[src/rtl/mem_drain_unit_pkg.sv]
// Types shared between the memory queue and the memory drain unit.
package mem_drain_unit_pkg;

    localparam int MD_DATA_W = 16;
    localparam int MD_ADDR_W = 16;
    localparam int NUM_D_REG = 16;
    localparam int D_REG_W   = $clog2(NUM_D_REG);

    // One queued memory operation as it leaves the head of the memory queue.
    typedef struct packed {
        logic                 is_store;
        logic [MD_DATA_W-1:0] data;
        logic [MD_ADDR_W-1:0] mem_addr;
        logic [D_REG_W-1:0]   reg_addr;
    } mq_entry_t;

endpackage

[src/rtl/mem_drain_timer.sv]
// Saturating response timer: cleared when a load is accepted, advanced while
// waiting for read data, flags the last permitted wait cycle.
module mem_drain_timer #(
    parameter int TIMEOUT = 255
) (
    input  logic clk,
    input  logic rst,
    input  logic clr,
    input  logic inc,
    output logic tc
);

    localparam int            CNT_W   = $clog2(TIMEOUT + 1);
    localparam logic [CNT_W-1:0] CNT_MAX = {CNT_W{1'b1}};
    localparam logic [CNT_W-1:0] CNT_TC  = CNT_W'(TIMEOUT - 1);

    logic [CNT_W-1:0] cnt_q, cnt_d;

    // Next count: clear wins, increment stops at all-ones so it never wraps.
    always_comb begin
        cnt_d = cnt_q;
        if (clr) begin
            cnt_d = '0;
        end else if (inc && (cnt_q != CNT_MAX)) begin
            cnt_d = cnt_q + 1'b1;
        end
    end

    // Counter register.
    // NOTE: sequential state uses non-blocking assignments so every flop samples pre-edge values.
    always_ff @(posedge clk or posedge rst) begin
        if (rst) begin
            cnt_q <= '0;
        end else begin
            cnt_q <= cnt_d;
        end
    end

    assign tc = (cnt_q == CNT_TC);

endmodule

[src/rtl/mem_drain_unit.sv]
// Drains the memory queue one operation at a time onto the data-memory port
// and writes load results back to the data register file.
module mem_drain_unit
    import mem_drain_unit_pkg::*;
#(
    parameter int DATA_W  = MD_DATA_W,  // must equal the queue entry data width
    parameter int ADDR_W  = MD_ADDR_W,  // must equal the queue entry address width
    parameter int TIMEOUT = 255
) (
    input  logic               clk,
    input  logic               rst,
    input  logic               mq_valid,
    input  mq_entry_t          mq_entry,
    output logic               mq_pop,
    input  logic               flush,
    output logic               dmem_req,
    output logic               dmem_we,
    output logic [ADDR_W-1:0]  dmem_addr,
    output logic [DATA_W-1:0]  dmem_wdata,
    input  logic               dmem_ready,
    input  logic               dmem_rvalid,
    input  logic [DATA_W-1:0]  dmem_rdata,
    output logic               wb_valid,
    output logic [D_REG_W-1:0] wb_reg,
    output logic [DATA_W-1:0]  wb_data,
    output logic               store_done,
    output logic               busy,
    output logic               timeout_err
);

    typedef enum logic [2:0] {
        S_IDLE,
        S_REQ,
        S_WAIT_RD,
        S_WB,
        S_DISCARD
    } state_e;

    state_e    state_q, state_d;
    mq_entry_t hold_q, hold_d;
    logic      timeout_err_q, timeout_err_d;
    logic      tmr_clr, tmr_inc, tmr_tc;

    mem_drain_timer #(
        .TIMEOUT (TIMEOUT)
    ) u_timer (
        .clk (clk),
        .rst (rst),
        .clr (tmr_clr),
        .inc (tmr_inc),
        .tc  (tmr_tc)
    );

    // Next state, holding register update and all decoded outputs.
    // NOTE: every signal gets a default before the case so no path can infer a latch.
    always_comb begin
        state_d       = state_q;
        hold_d        = hold_q;
        timeout_err_d = timeout_err_q;
        tmr_clr       = 1'b0;
        tmr_inc       = 1'b0;
        mq_pop        = 1'b0;
        dmem_req      = 1'b0;
        dmem_we       = 1'b0;
        dmem_addr     = '0;
        dmem_wdata    = '0;
        wb_valid      = 1'b0;
        wb_reg        = '0;
        wb_data       = '0;
        store_done    = 1'b0;

        case (state_q)
            S_IDLE: begin
                // A load facing a flush is left for the queue's own squash.
                mq_pop = ~rst & mq_valid & ~(flush & ~mq_entry.is_store);
                if (mq_pop) begin
                    hold_d  = mq_entry;
                    state_d = S_REQ;
                end
            end

            S_REQ: begin
                dmem_we    = hold_q.is_store;
                dmem_addr  = hold_q.mem_addr;
                dmem_wdata = hold_q.data;
                if (hold_q.is_store) begin
                    // Stores are committed and ignore flush.
                    dmem_req = 1'b1;
                    if (dmem_ready) begin
                        store_done = 1'b1;
                        state_d    = S_IDLE;
                    end
                end else if (flush) begin
                    state_d = S_IDLE;
                end else begin
                    dmem_req = 1'b1;
                    if (dmem_ready) begin
                        tmr_clr = 1'b1;
                        state_d = S_WAIT_RD;
                    end
                end
            end

            S_WAIT_RD: begin
                // Flush beats a simultaneous rvalid: the data is squashed.
                if (flush) begin
                    state_d = S_DISCARD;
                end else if (dmem_rvalid) begin
                    hold_d.data = dmem_rdata;
                    state_d     = S_WB;
                end else if (tmr_tc) begin
                    timeout_err_d = 1'b1;
                    state_d       = S_IDLE;
                end else begin
                    tmr_inc = 1'b1;
                end
            end

            S_WB: begin
                wb_valid = ~flush;
                wb_reg   = hold_q.reg_addr;
                wb_data  = hold_q.data;
                state_d  = S_IDLE;
            end

            S_DISCARD: begin
                // Still owed one response; swallow it before issuing again.
                if (dmem_rvalid) begin
                    state_d = S_IDLE;
                end else if (tmr_tc) begin
                    timeout_err_d = 1'b1;
                    state_d       = S_IDLE;
                end else begin
                    tmr_inc = 1'b1;
                end
            end

            default: state_d = S_IDLE;
        endcase
    end

    // State, holding register and sticky error flag.
    always_ff @(posedge clk or posedge rst) begin
        if (rst) begin
            state_q       <= S_IDLE;
            hold_q        <= '0;
            timeout_err_q <= 1'b0;
        end else begin
            state_q       <= state_d;
            hold_q        <= hold_d;
            timeout_err_q <= timeout_err_d;
        end
    end

    assign busy        = (state_q != S_IDLE);
    assign timeout_err = timeout_err_q;

endmodule

[config.mk]
export PLATFORM = asap7
export DESIGN_NAME = mem_drain_unit
export DESIGN_NICKNAME = d
export VERILOG_FILES = /design/src/rtl/mem_drain_unit_pkg.sv /design/src/rtl/mem_drain_timer.sv /design/src/rtl/mem_drain_unit.sv
export SDC_FILE = /design/constraint.sdc
export NUM_CORES = 1
export LEC_CHECK = 0
export BUFFER_PORTS_ARGS = -buffer_cell BUFx2_ASAP7_75t_R
export CELL_PAD_IN_SITES_DETAIL_PLACEMENT = 0
export CELL_PAD_IN_SITES_GLOBAL_PLACEMENT = 1
export CORE_ASPECT_RATIO = 1.25
export CORE_MARGIN = 3
export CORE_UTILIZATION = 42
export CORNER = WC
export DETAILED_ROUTE_END_ITERATION = 10
export PLACE_DENSITY = 0.93
export SYNTH_ARGS = -nofsm -noshare
export SYNTH_HDL_FRONTEND = slang
export SYNTH_SLANG_ARGS = --single-unit
[constraint.sdc]
# times in ps, capacitances in fF
create_clock -name clk -period 800 [get_ports clk]
set_clock_uncertainty 20 [all_clocks]
set_input_delay 40 -clock clk [delete_from_list [all_inputs] [get_ports clk]]
set_output_delay 40 -clock clk [all_outputs]
set_load 10 [all_outputs]
==> qor.yml, run 1 <==
timing:
  totalNegativeSetupSlack_ps: 0
  final.period_utilization: 0.8262
  drv_slew: 0
  relSlewSlack: 0.1547
  maxClockFrequency_ghz: 1.513
  period_needed_ps: 660.9
  final_number_of_hold_violating_endpoints: 0
  setup_viol_count_final: 0
  rsz_0062_raised_after_global_routing: "no"
  max_slew.worst_pin.slew_ps: 270.5
route:
  drtPass1Iterations: 4
  antenna_left: 0
  drt_drc_violations_left: 0
  route.vias.total: 3689
  avgViaCountPerCell: 5.940
  postRouteWirelength_um: 1246
  dr.first_iter.drc_count: 83
  routedWlPerCell_um: 2.006
floorplan:
  initial_core_util: 0.4429
  num_io_pins: 118
  core_um2: 92.12
  fp.dieArea_um2: 252.1
  dieHeight_um: 17.02
  floorplan.die.width_um: 14.82
  core.rowCount: 39
cells_and_area:
  post_route_cells_drive_above_1_share: 0.4788
  count_of_filler_cells_inserted_in_the_layout: 511
  nNetsFinal: 601
  insertedDiodeCount: 0
  layout-area-overhead-vs-synth_pct: 46.89
clock_network:
  cts_tree: "done"
  cts.sinks: 49
  cts-buffers-inserted: 5
  htree_levels: 2
  post_cts_resize_count: 0
  root_buffer: "BUFx2_ASAP7_75t_R"
  worst_skew_pair.late_latency_ps: 86
  clock_tree.buffer_depth: 2
  path_clk_slew_ps: 64
yosys:
  ys_async_sr_fraction: 1.000
  synth.yosys.warnings: 1
  synthesis.area_um2: 40.80
  yosysTopAreaCellShare: 0.4553
  synth_top_cells_by_count: "72 x NOR2x1_ASAP7_75t_R, 49 x DFFASRHQNx1_ASAP7_75t_R, 26 x NAND2x1_ASAP7_75t_R"
  post-synth-top-area-cell: "DFFASRHQNx1_ASAP7_75t_R"
  cells_taking_the_most_area_after_synthesis: "DFFASRHQNx1_ASAP7_75t_R 46%, NOR2x1_ASAP7_75t_R 15%, NAND2x1_ASAP7_75t_R 5.6%, OA21x2_ASAP7_75t_R 5.5%, AO32x1_ASAP7_75t_R 5.4%"
  post_synth_inst_count: 293
  synth_seq_area_share: 0.4553
  yosysUniqueCellTypes: 26
  synth_most_common_cell: "NOR2x1_ASAP7_75t_R"
  ys_dominant_reg_cell: "DFFASRHQNx1_ASAP7_75t_R"
  syn_area_per_cell_um2: 0.1392
  postSynthRegisterBits: 49
grt:
  global_route.overflow_total: 0
  grt_pass1_wl_um: 1843
  grt_pass1_vias: 3476
  grt_util_overall: 0.05821
  pin_count_of_the_biggest_net_entering_global_routing: 33
power:
  p_switching_uw: 176.3
  sw_frac_of_total: 0.5007
  finalPower_uw: 352.2
  power_frac_seq: 0.332
  comb_power_share: 0.579
  intPower_uw: 175.2
  ir_drop_uv: 1668
  clkPwrFrac: 0.089
  power.density_cell_area_nw_per_um2: 5877
  leakage_power_summed_over_all_cells_nw: 648.1
worst_hold_path:
  timing.hold.worst.class: "input port to register"
placed_design:
  place.port_buffers: 117
  routabilityCongestion: 0.5310
  dp_hpwl_um: 948.1
worst_setup_path:
  worstSetupPathType: "register to primary output"
  endpoint_kind: "primary output"
  path_max_fanout: 22
  cp_data_arrival_time_ps: 601
  worst-endpoint-required_ps: 740
  timing.critical_path.max_delay_family: "buffers and inverters"
  setup.worst_path.start_class: "register"
  cp_slowest_stage_delay_ps: 141
  timing.critical_path.cells: "INVx2 -> OR3x1 -> BUFx2 -> NOR2x1 -> BUFx2"
  total_buffers_and_inverters_traversed_by_the_critical_path: 3
  cpMostUsedCell: "BUFx2_ASAP7_75t_R"
  crit_slowest_cell: "DFFASRHQNx1_ASAP7_75t_R"
outcome:
  status: "completed"
flow_run:
  max_cap_viols: 0
state kept, by name, summed over array words and instances (netlist names):
signal / flops
timeout_err: 1
state_q: 3
hold_q: 37
u_timer.cnt_q: 8
layout make-up:
cell class | instances | area, um^2 | area share
clock buffers | 8 | 0.8456 | 0.01411
inverters | 19 | 0.8748 | 0.01460
multi-input cells | 204 | 19.61 | 0.3273
flip-flops and latches | 49 | 18.57 | 0.3100
well taps | 78 | 2.274 | 0.03796
tie cells | 49 | 2.143 | 0.03577
repair buffers | 214 | 15.60 | 0.2603
logic make-up (layout without fill, tap and decap cells):
family | after synthesis | count (layout) | synth area share
buf+inv | 39 | 241 | 0.06326
compound gates | 77 | 77 | 0.2044
other cells | 1 | 49 | 0.001072
flops | 49 | 49 | 0.4553
simple gates | 127 | 127 | 0.2759
power by group through the flow:
stage	combinational, mW	sequential, mW	clock (mW)
2_1_floorplan	0.169	0.115	0
3_3_place_gp	0.193	0.118	0
3_5_place_dp	0.195	0.119	0
4_1_cts	0.204	0.117	0.0323
5_1_grt	0.212	0.119	0.0337
6_report	0.204	0.117	0.0314
path summary, 6_finish.rpt:
path / depth (start not counted) / endpoint / start / slack (ps)
max in group asynchronous: 7 / hold_q[34] / rst / 573
setup / recovery: 5 / dmem_wdata[11] / state_q[1] / 139
setup reg to reg: 6 / state_q[1] / state_q[1] / 265
min in group asynchronous: 6 / hold_q[15] / rst / 31
hold / removal: 5 / timeout_err / dmem_rvalid / 6
hold reg to reg: 1 / timeout_err / timeout_err / 60
layer usage:
layer	track usage	up-vias	part of all wire	wire, um
M7	0	-	0	0
M6	0	0	0	0
M5	0.03527	2	0.10	124
M4	0.03525	73	0.15	187
M3	0.1035	271	0.42	524
M2	0.1144	1901	0.33	409
M1	-	1442	-	-
stage by stage:
step | worst slack (ps) | util | instance area, um^2 | hold slack (ps) | std cells
floorplan | 193.6 | - | 42.89 | 34.85 | 341
global placement | 259.4 | 0.5693 | 52.44 | 57.84 | 522
detailed placement | 248.7 | 0.5693 | 52.44 | 59.14 | 522
CTS | 139.3 | 0.6450 | 59.41 | 0.09452 | 614
global route | 114.1 | 0.6505 | 59.92 | 0.07391 | 621
finish | 139.1 | 0.6505 | 59.92 | 5.514 | 621
cells in the final DEF, fill, tap and decap left out, types with 3 or more instances in the layout:
master / instances
OR3x1_ASAP7_75t_R: 7
BUFx2_ASAP7_75t_R: 220
INVx2_ASAP7_75t_R: 3
AO21x1_ASAP7_75t_R: 23
AO32x1_ASAP7_75t_R: 19
AND2x2_ASAP7_75t_R: 6
OA21x2_ASAP7_75t_R: 22
INVx1_ASAP7_75t_R: 16
NOR2x1_ASAP7_75t_R: 72
AOI21x1_ASAP7_75t_R: 3
DFFASRHQNx1_ASAP7_75t_R: 49
AND3x1_ASAP7_75t_R: 8
TIEHIx1_ASAP7_75t_R: 49
NAND2x1_ASAP7_75t_R: 26
OA211x2_ASAP7_75t_R: 3
worst reg2reg max path, stage delays in order (launching register included):
cell and delay, ps:
DFFASRHQNx1_ASAP7_75t_R 141, INVx2_ASAP7_75t_R 78, OR3x1_ASAP7_75t_R 79, BUFx2_ASAP7_75t_R 85
OR2x2_ASAP7_75t_R 50, AO32x1_ASAP7_75t_R 34, AND2x2_ASAP7_75t_R 31
repair_timing:
| item | in CTS | in global routing |
|---|---|---|
| endpoints found under the hold margin | 59 | 7 |
| hold buffers | 84 | 7 |
| setup buffers | 0 | 0 |
No activity file was read; power rests on OpenSTA's default activity.
==> run 2, diff against run 1 <==
--- a/config.mk
+++ b/config.mk
@@ -10,10 +10,10 @@
 export CELL_PAD_IN_SITES_GLOBAL_PLACEMENT = 1
 export CORE_ASPECT_RATIO = 1.25
 export CORE_MARGIN = 3
-export CORE_UTILIZATION = 42
+export CORE_UTILIZATION = 35
 export CORNER = WC
 export DETAILED_ROUTE_END_ITERATION = 10
-export PLACE_DENSITY = 0.93
+export PLACE_DENSITY = 0.84
 export SYNTH_ARGS = -nofsm -noshare
 export SYNTH_HDL_FRONTEND = slang
 export SYNTH_SLANG_ARGS = --single-unit
==> constraint.sdc (replaced) <==
# times in ps, capacitances in fF
create_clock -name clk -period 560 [get_ports clk]
set_clock_uncertainty 20 [all_clocks]
set_input_delay 28 -clock clk [delete_from_list [all_inputs] [get_ports clk]]
set_output_delay 28 -clock clk [all_outputs]
set_load 10 [all_outputs]
==> qor.yml, run 2 (synthesis gave the netlist of run 1 again) <==
power:
  ir_drop_uv: 3868
  leakage_power_summed_over_all_cells_nw: 642.3
  comb_power_share: 0.582
  sw_frac_of_total: 0.5021
  power_frac_seq: 0.330
  intPower_uw: 249.6
  p_switching_uw: 252.3
  power.density_cell_area_nw_per_um2: 8452
  clkPwrFrac: 0.088
worst_setup_path:
  timing.critical_path.cells: "INVx2 -> OR3x1 -> BUFx6f -> NOR2x1 -> BUFx2"
  timing.rr.start: "state_q[0]"
  setup.worst_path.start_class: "register"
  worst-endpoint-required_ps: 512
  timing.reg2reg.worst_path_depth: 5
  cp_data_arrival_time_ps: 489
  path_max_fanout: 29
  cp_slowest_stage_delay_ps: 120
  worstSetupPathType: "register to primary output"
  r2r-end: "hold_q[26]"
  reg2reg_setup_slack_ps: 60
  endpoint_kind: "primary output"
  crit_slowest_cell: "DFFASRHQNx1_ASAP7_75t_R"
cells_and_area:
  post_route_cells_drive_above_1_share: 0.4680
  insertedDiodeCount: 0
  nNetsFinal: 590
  largest-register: "hold_q"
  fin_area_um2: 59.46
  largest_registers_in_the_final_layout: "hold_q x37, u_timer.cnt_q x8, state_q x3"
  layout-area-overhead-vs-synth_pct: 45.75
  layout.cells.most_common: "BUFx2_ASAP7_75t_R"
  count_of_filler_cells_inserted_in_the_layout: 612
  layout.area.seq_um2: 18.57
  largest_register_ffs: 37
  mostFrequentLayoutCells: "200 x BUFx2_ASAP7_75t_R, 72 x NOR2x1_ASAP7_75t_R, 49 x DFFASRHQNx1_ASAP7_75t_R, 49 x TIEHIx1_ASAP7_75t_R, 26 x NAND2x1_ASAP7_75t_R"
  multi_input_comb_area_um2: 19.61
grt:
  grt_util_overall: 0.05242
  grt_pass1_wl_um: 1891
  grt_pass1_vias: 3540
  global_route.overflow_total: 0
  pin_count_of_the_biggest_net_entering_global_routing: 50
outcome:
  violations: "hold timing"
  status: "complete, but fails checks"
clock_network:
  cts_tree: "done"
  htree_levels: 2
  root_buffer: "BUFx4_ASAP7_75t_R"
  worst_skew_pair.late_latency_ps: 82
  cts-buffers-inserted: 5
  clock_tree.buffer_depth: 2
  path_clk_slew_ps: 41
  cts.sinks: 49
floorplan:
  core.rowCount: 43
  num_io_pins: 118
  dieHeight_um: 18.07
  floorplan.die.width_um: 15.66
  initial_core_util: 0.3656
  core_um2: 111.6
  fp.dieArea_um2: 282.9
timing:
  drv_slew: 0
  worst_hold_slack_ps: -4.989
  final_number_of_hold_violating_endpoints: 13
  relSlewSlack: 0.3014
  rsz_0062_raised_after_global_routing: "no"
  maxClockFrequency_ghz: 1.862
  period_needed_ps: 537.2
  final.period_utilization: 0.9592
  setup_viol_count_final: 0
  setup_slack_ps: 22.83
  totalNegativeSetupSlack_ps: 0
  max_slew.worst_pin.slew_ps: 223.5
placed_design:
  dp_hpwl_um: 989.3
  postPlaceCellArea_um2: 52.85
  dpl_worst_slack_ps: 73.20
  routabilityCongestion: 0.5281
  place.port_buffers: 117
route:
  postRouteWirelength_um: 1250
  avgViaCountPerCell: 6.006
  m2Wirelength_um: 397
  dr.first_iter.drc_count: 126
  route.m3.wl_um: 561
  drtPass1Iterations: 3
  route.vias.total: 3712
  wl_m4_um: 131
  antenna_left: 0
  routedWlPerCell_um: 2.023
  drt_drc_violations_left: 0
flow_run:
  max_cap_viols: 0
worst_hold_path:
  timing.hold.worst.class: "input port to asynchronous set/reset pin"
run 2: changes by cell type in the layout (fill, tap and decap cells not counted), moves of 2 or more:
cell                change
BUFx2_ASAP7_75t_R      -20
BUFx4_ASAP7_75t_R       +5
BUFx10_ASAP7_75t_R      -2
BUFx3_ASAP7_75t_R       +2
run 2: worst max path at each step:
| stage | startpoint | endpoint | slack (ps) |
|---|---|---|---|
| detailed placement | state_q[0] | hold_q[26] | 73 |
| finish | state_q[2] | dmem_wdata[9] | 23 |
| global route | state_q[2] | dmem_wdata[9] | 4 |
| CTS | state_q[1] | dmem_wdata[9] | 15 |
| global placement | state_q[0] | hold_q[23] | 87 |
| floorplan | rst | mq_pop | 106 |
run 2: timing repair:
| item | CTS | global route |
|---|---|---|
| setup endpoints to repair | 0 | 22 |
| resized for setup | 0 | 0 |
| setup buffers | 0 | 1 |
| endpoints found under the hold margin | 42 | 1 |
| hold buffers | 77 | 1 |
run 2: stage by stage:
stage                 util  cells  power [mW]
finish              0.5328    618      0.5026
global route        0.5328    618      0.5227
CTS                 0.5315    616      0.5056
detailed placement  0.4736    531      0.4500
global placement    0.4736    531      0.4475
floorplan                -    341      0.4058
run 2: final cells by class:
cell class                      instances  share of cell area
Clock buffer                            6             0.01153
Inverter                               19             0.01471
Timing Repair Buffer                  203              0.2506
Multi-Input combinational cell        204              0.3298
Sequential cell                        49              0.3124
Tie cell                               49             0.03605
Tap cell                               86             0.04218
Clock inverter                          2            0.002697
run 2: critical path, delay by kind of cell, from the launching register on:
kind                   cells  cell delay (ps)
flip-flops                 1              120
AND/OR/NAND/NOR            2              100
buffers and inverters      3              167
run 2: power groups by stage:
stage | Sequential, mW | Clock (mW) | Combinational [mW]
5_1_grt | 0.169 | 0.0471 | 0.307
6_report | 0.166 | 0.0441 | 0.293
3_3_place_gp | 0.168 | 0 | 0.279
3_5_place_dp | 0.169 | 0 | 0.281
4_1_cts | 0.167 | 0.0450 | 0.294
2_1_floorplan | 0.164 | 0 | 0.241
run 2: routing by layer:
layer,vias to the layer above,part of all wire,global-route usage
M7,-,0,0
M6,0,0,0
M5,0,0.13,0.03620
M4,110,0.10,0.02376
M3,239,0.45,0.1002
M2,1943,0.32,0.09786
M1,1420,-,-
==> run 3, diff against run 2 <==
--- a/config.mk
+++ b/config.mk
@@ -9,7 +9,6 @@
 export CELL_PAD_IN_SITES_DETAIL_PLACEMENT = 0
 export CELL_PAD_IN_SITES_GLOBAL_PLACEMENT = 1
 export CORE_ASPECT_RATIO = 1.25
-export CORE_MARGIN = 3
 export CORE_UTILIZATION = 35
 export CORNER = WC
 export DETAILED_ROUTE_END_ITERATION = 10
==> constraint.sdc (replaced) <==
# times in ps, capacitances in fF
create_clock -name clk -period 438 [get_ports clk]
set_clock_uncertainty 20 [all_clocks]
set_input_delay 21.9 -clock clk [delete_from_list [all_inputs] [get_ports clk]]
set_output_delay 21.9 -clock clk [all_outputs]
set_load 10 [all_outputs]
==> qor.yml, run 3 (synthesis gave the netlist of run 1 again) <==
outcome:
  status: "complete, but fails checks"
  violations: "setup timing"
cells_and_area:
  layout.cells.most_common: "BUFx2_ASAP7_75t_R"
  nNetsFinal: 652
  layout-area-overhead-vs-synth_pct: 73.95
  mostFrequentLayoutCells: "195 x BUFx2_ASAP7_75t_R, 57 x BUFx6f_ASAP7_75t_R, 49 x DFFASRHQNx1_ASAP7_75t_R, 49 x TIEHIx1_ASAP7_75t_R, 47 x NOR2x1_ASAP7_75t_R"
  largest_registers_in_the_final_layout: "hold_q x37, u_timer.cnt_q x8, state_q x3"
  largest-register: "hold_q"
  final_cell_count_no_fill: 682
  insertedDiodeCount: 0
  post_route_cells_drive_above_1_share: 0.5724
  final_core_util: 0.6214
  largest_register_ffs: 37
  count_of_filler_cells_inserted_in_the_layout: 580
power:
  power.density_cell_area_nw_per_um2: 11060
  ir_drop_uv: 4398
  leakage_power_summed_over_all_cells_nw: 982.0
  finalPower_uw: 784.8
timing:
  setup_viol_count_final: 52
  totalNegativeSetupSlack_ps: -274.6
  maxClockFrequency_ghz: 2.221
  max_slew.worst_pin.slew_ps: 233.4
  relSlewSlack: 0.2705
  worst_hold_slack_ps: 1.972
  setup_slack_ps: -12.32
  rsz_0062_raised_after_global_routing: "yes"
  period_needed_ps: 450.3
  drv_slew: 0
  final.period_utilization: 1.028
  final_number_of_hold_violating_endpoints: 0
worst_setup_path:
  worstSetupPathType: "register to primary output"
  cp_data_arrival_time_ps: 408
  reg2reg_setup_slack_ps: -3
  worst-endpoint-required_ps: 396
  r2r-end: "hold_q[7]"
  timing.rr.start: "state_q[2]"
  path_max_fanout: 21
  setup.worst_path.start_class: "register"
  timing.reg2reg.worst_path_depth: 8
  endpoint_kind: "primary output"
floorplan:
  floorplan.die.width_um: 11.66
  core.rowCount: 44
  num_io_pins: 118
  dieHeight_um: 14.07
  fp.dieArea_um2: 164.0
  initial_core_util: 0.3573
  core_um2: 114.2
grt:
  grt_util_overall: 0.08590
  grt_pass1_wl_um: 1819
  pin_count_of_the_biggest_net_entering_global_routing: 50
  global_route.overflow_total: 0
  grt_pass1_vias: 4034
route:
  drtPass1Iterations: 4
  route.vias.total: 4048
  dr.first_iter.drc_count: 49
  route.m3.wl_um: 645
  avgViaCountPerCell: 5.935
  antenna_left: 0
  drt_drc_violations_left: 0
  m2Wirelength_um: 375
  wl_m4_um: 101
  postRouteWirelength_um: 1185
  routedWlPerCell_um: 1.738
placed_design:
  placed_cells: 540
  place.port_buffers: 117
  routabilityCongestion: 0.5394
  dp_hpwl_um: 732
worst_hold_path:
  timing.hold.worst.class: "input port to register"
  worstHoldEndpoint: "hold_q[21]"
  hold_path.startpoint: "dmem_rdata[1]"
  whs_path_depth: 4
clock_network:
  clock_tree.buffer_depth: 2
  worst_skew_pair.late_latency_ps: 83
  root_buffer: "BUFx4_ASAP7_75t_R"
  path_clk_slew_ps: 41
  cts_tree: "done"
  cts.sinks: 49
  htree_levels: 2
  cts-buffers-inserted: 5
flow_run:
  max_cap_viols: 0
-- run 3: layer usage --
metal | vias up | GRT usage | part of all wire
M5 | 0 | 0.03040 | 0.053
M3 | 249 | 0.1963 | 0.54
M4 | 77 | 0.02322 | 0.085
M7 | - | 0 | 0
M2 | 2178 | 0.1641 | 0.32
M1 | 1544 | - | -
M6 | 0 | 0 | 0
-- run 3: worst max-delay path by stage --
stage                          start               end  slack, ps
after floorplan           state_q[1]  u_timer.cnt_q[0]         16
after global placement    state_q[1]     dmem_wdata[1]         23
after detailed placement  state_q[1]      dmem_addr[0]         20
after CTS                 state_q[1]      dmem_addr[0]        -17
after global routing      state_q[2]      dmem_addr[3]        -25
final                     state_q[1]        wb_data[2]        -12
-- run 3: per-stage QoR --
stage	instance area (um^2)	worst slack [ps]
after global routing	70.96	-25.15
after detailed placement	53.60	19.70
final	70.96	-12.32
after global placement	53.60	23.07
after CTS	69.49	-17.39
after floorplan	42.92	15.80
-- run 3: area by class of cell --
type	instances	area, um^2	area share
clock buffers	7	0.7582	0.01068
clock inverters	1	0.07290	0.001027
inverters	19	0.8894	0.01253
multi-input cells	204	21.35	0.3008
flip-flops and latches	49	18.57	0.2618
well taps	88	2.566	0.03616
tie cells	49	2.143	0.03020
repair buffers	265	24.61	0.3468
-- run 3: worst max-delay path, stage by stage (launching register included) --
cell,delay (ps)
DFFASRHQNx1_ASAP7_75t_R,112
BUFx3_ASAP7_75t_R,43
OR3x1_ASAP7_75t_R,47
BUFx10_ASAP7_75t_R,50
NOR2x1_ASAP7_75t_R,27
BUFx6f_ASAP7_75t_R,40
-- run 3: repair_timing --
| item | CTS | global route |
|---|---|---|
| setup endpoints to repair | 57 | 94 |
| endpoints found under the hold margin | 92 | 5 |
| setup buffers | 9 | 3 |
| hold buffers | 113 | 5 |
| resized for setup | 205 | 16 |
| gates cloned | 3 | 1 |
| pin swaps | 2 | 5 |
-- run 3: power breakdown --
group | internal, mW | leakage [nW] | switching, mW
Clock | 0.0247 | 13.6 | 0.0323
Sequential | 0.163 | 113 | 0.0575
Combinational | 0.229 | 855 | 0.277
Total | 0.417 | 982 | 0.367
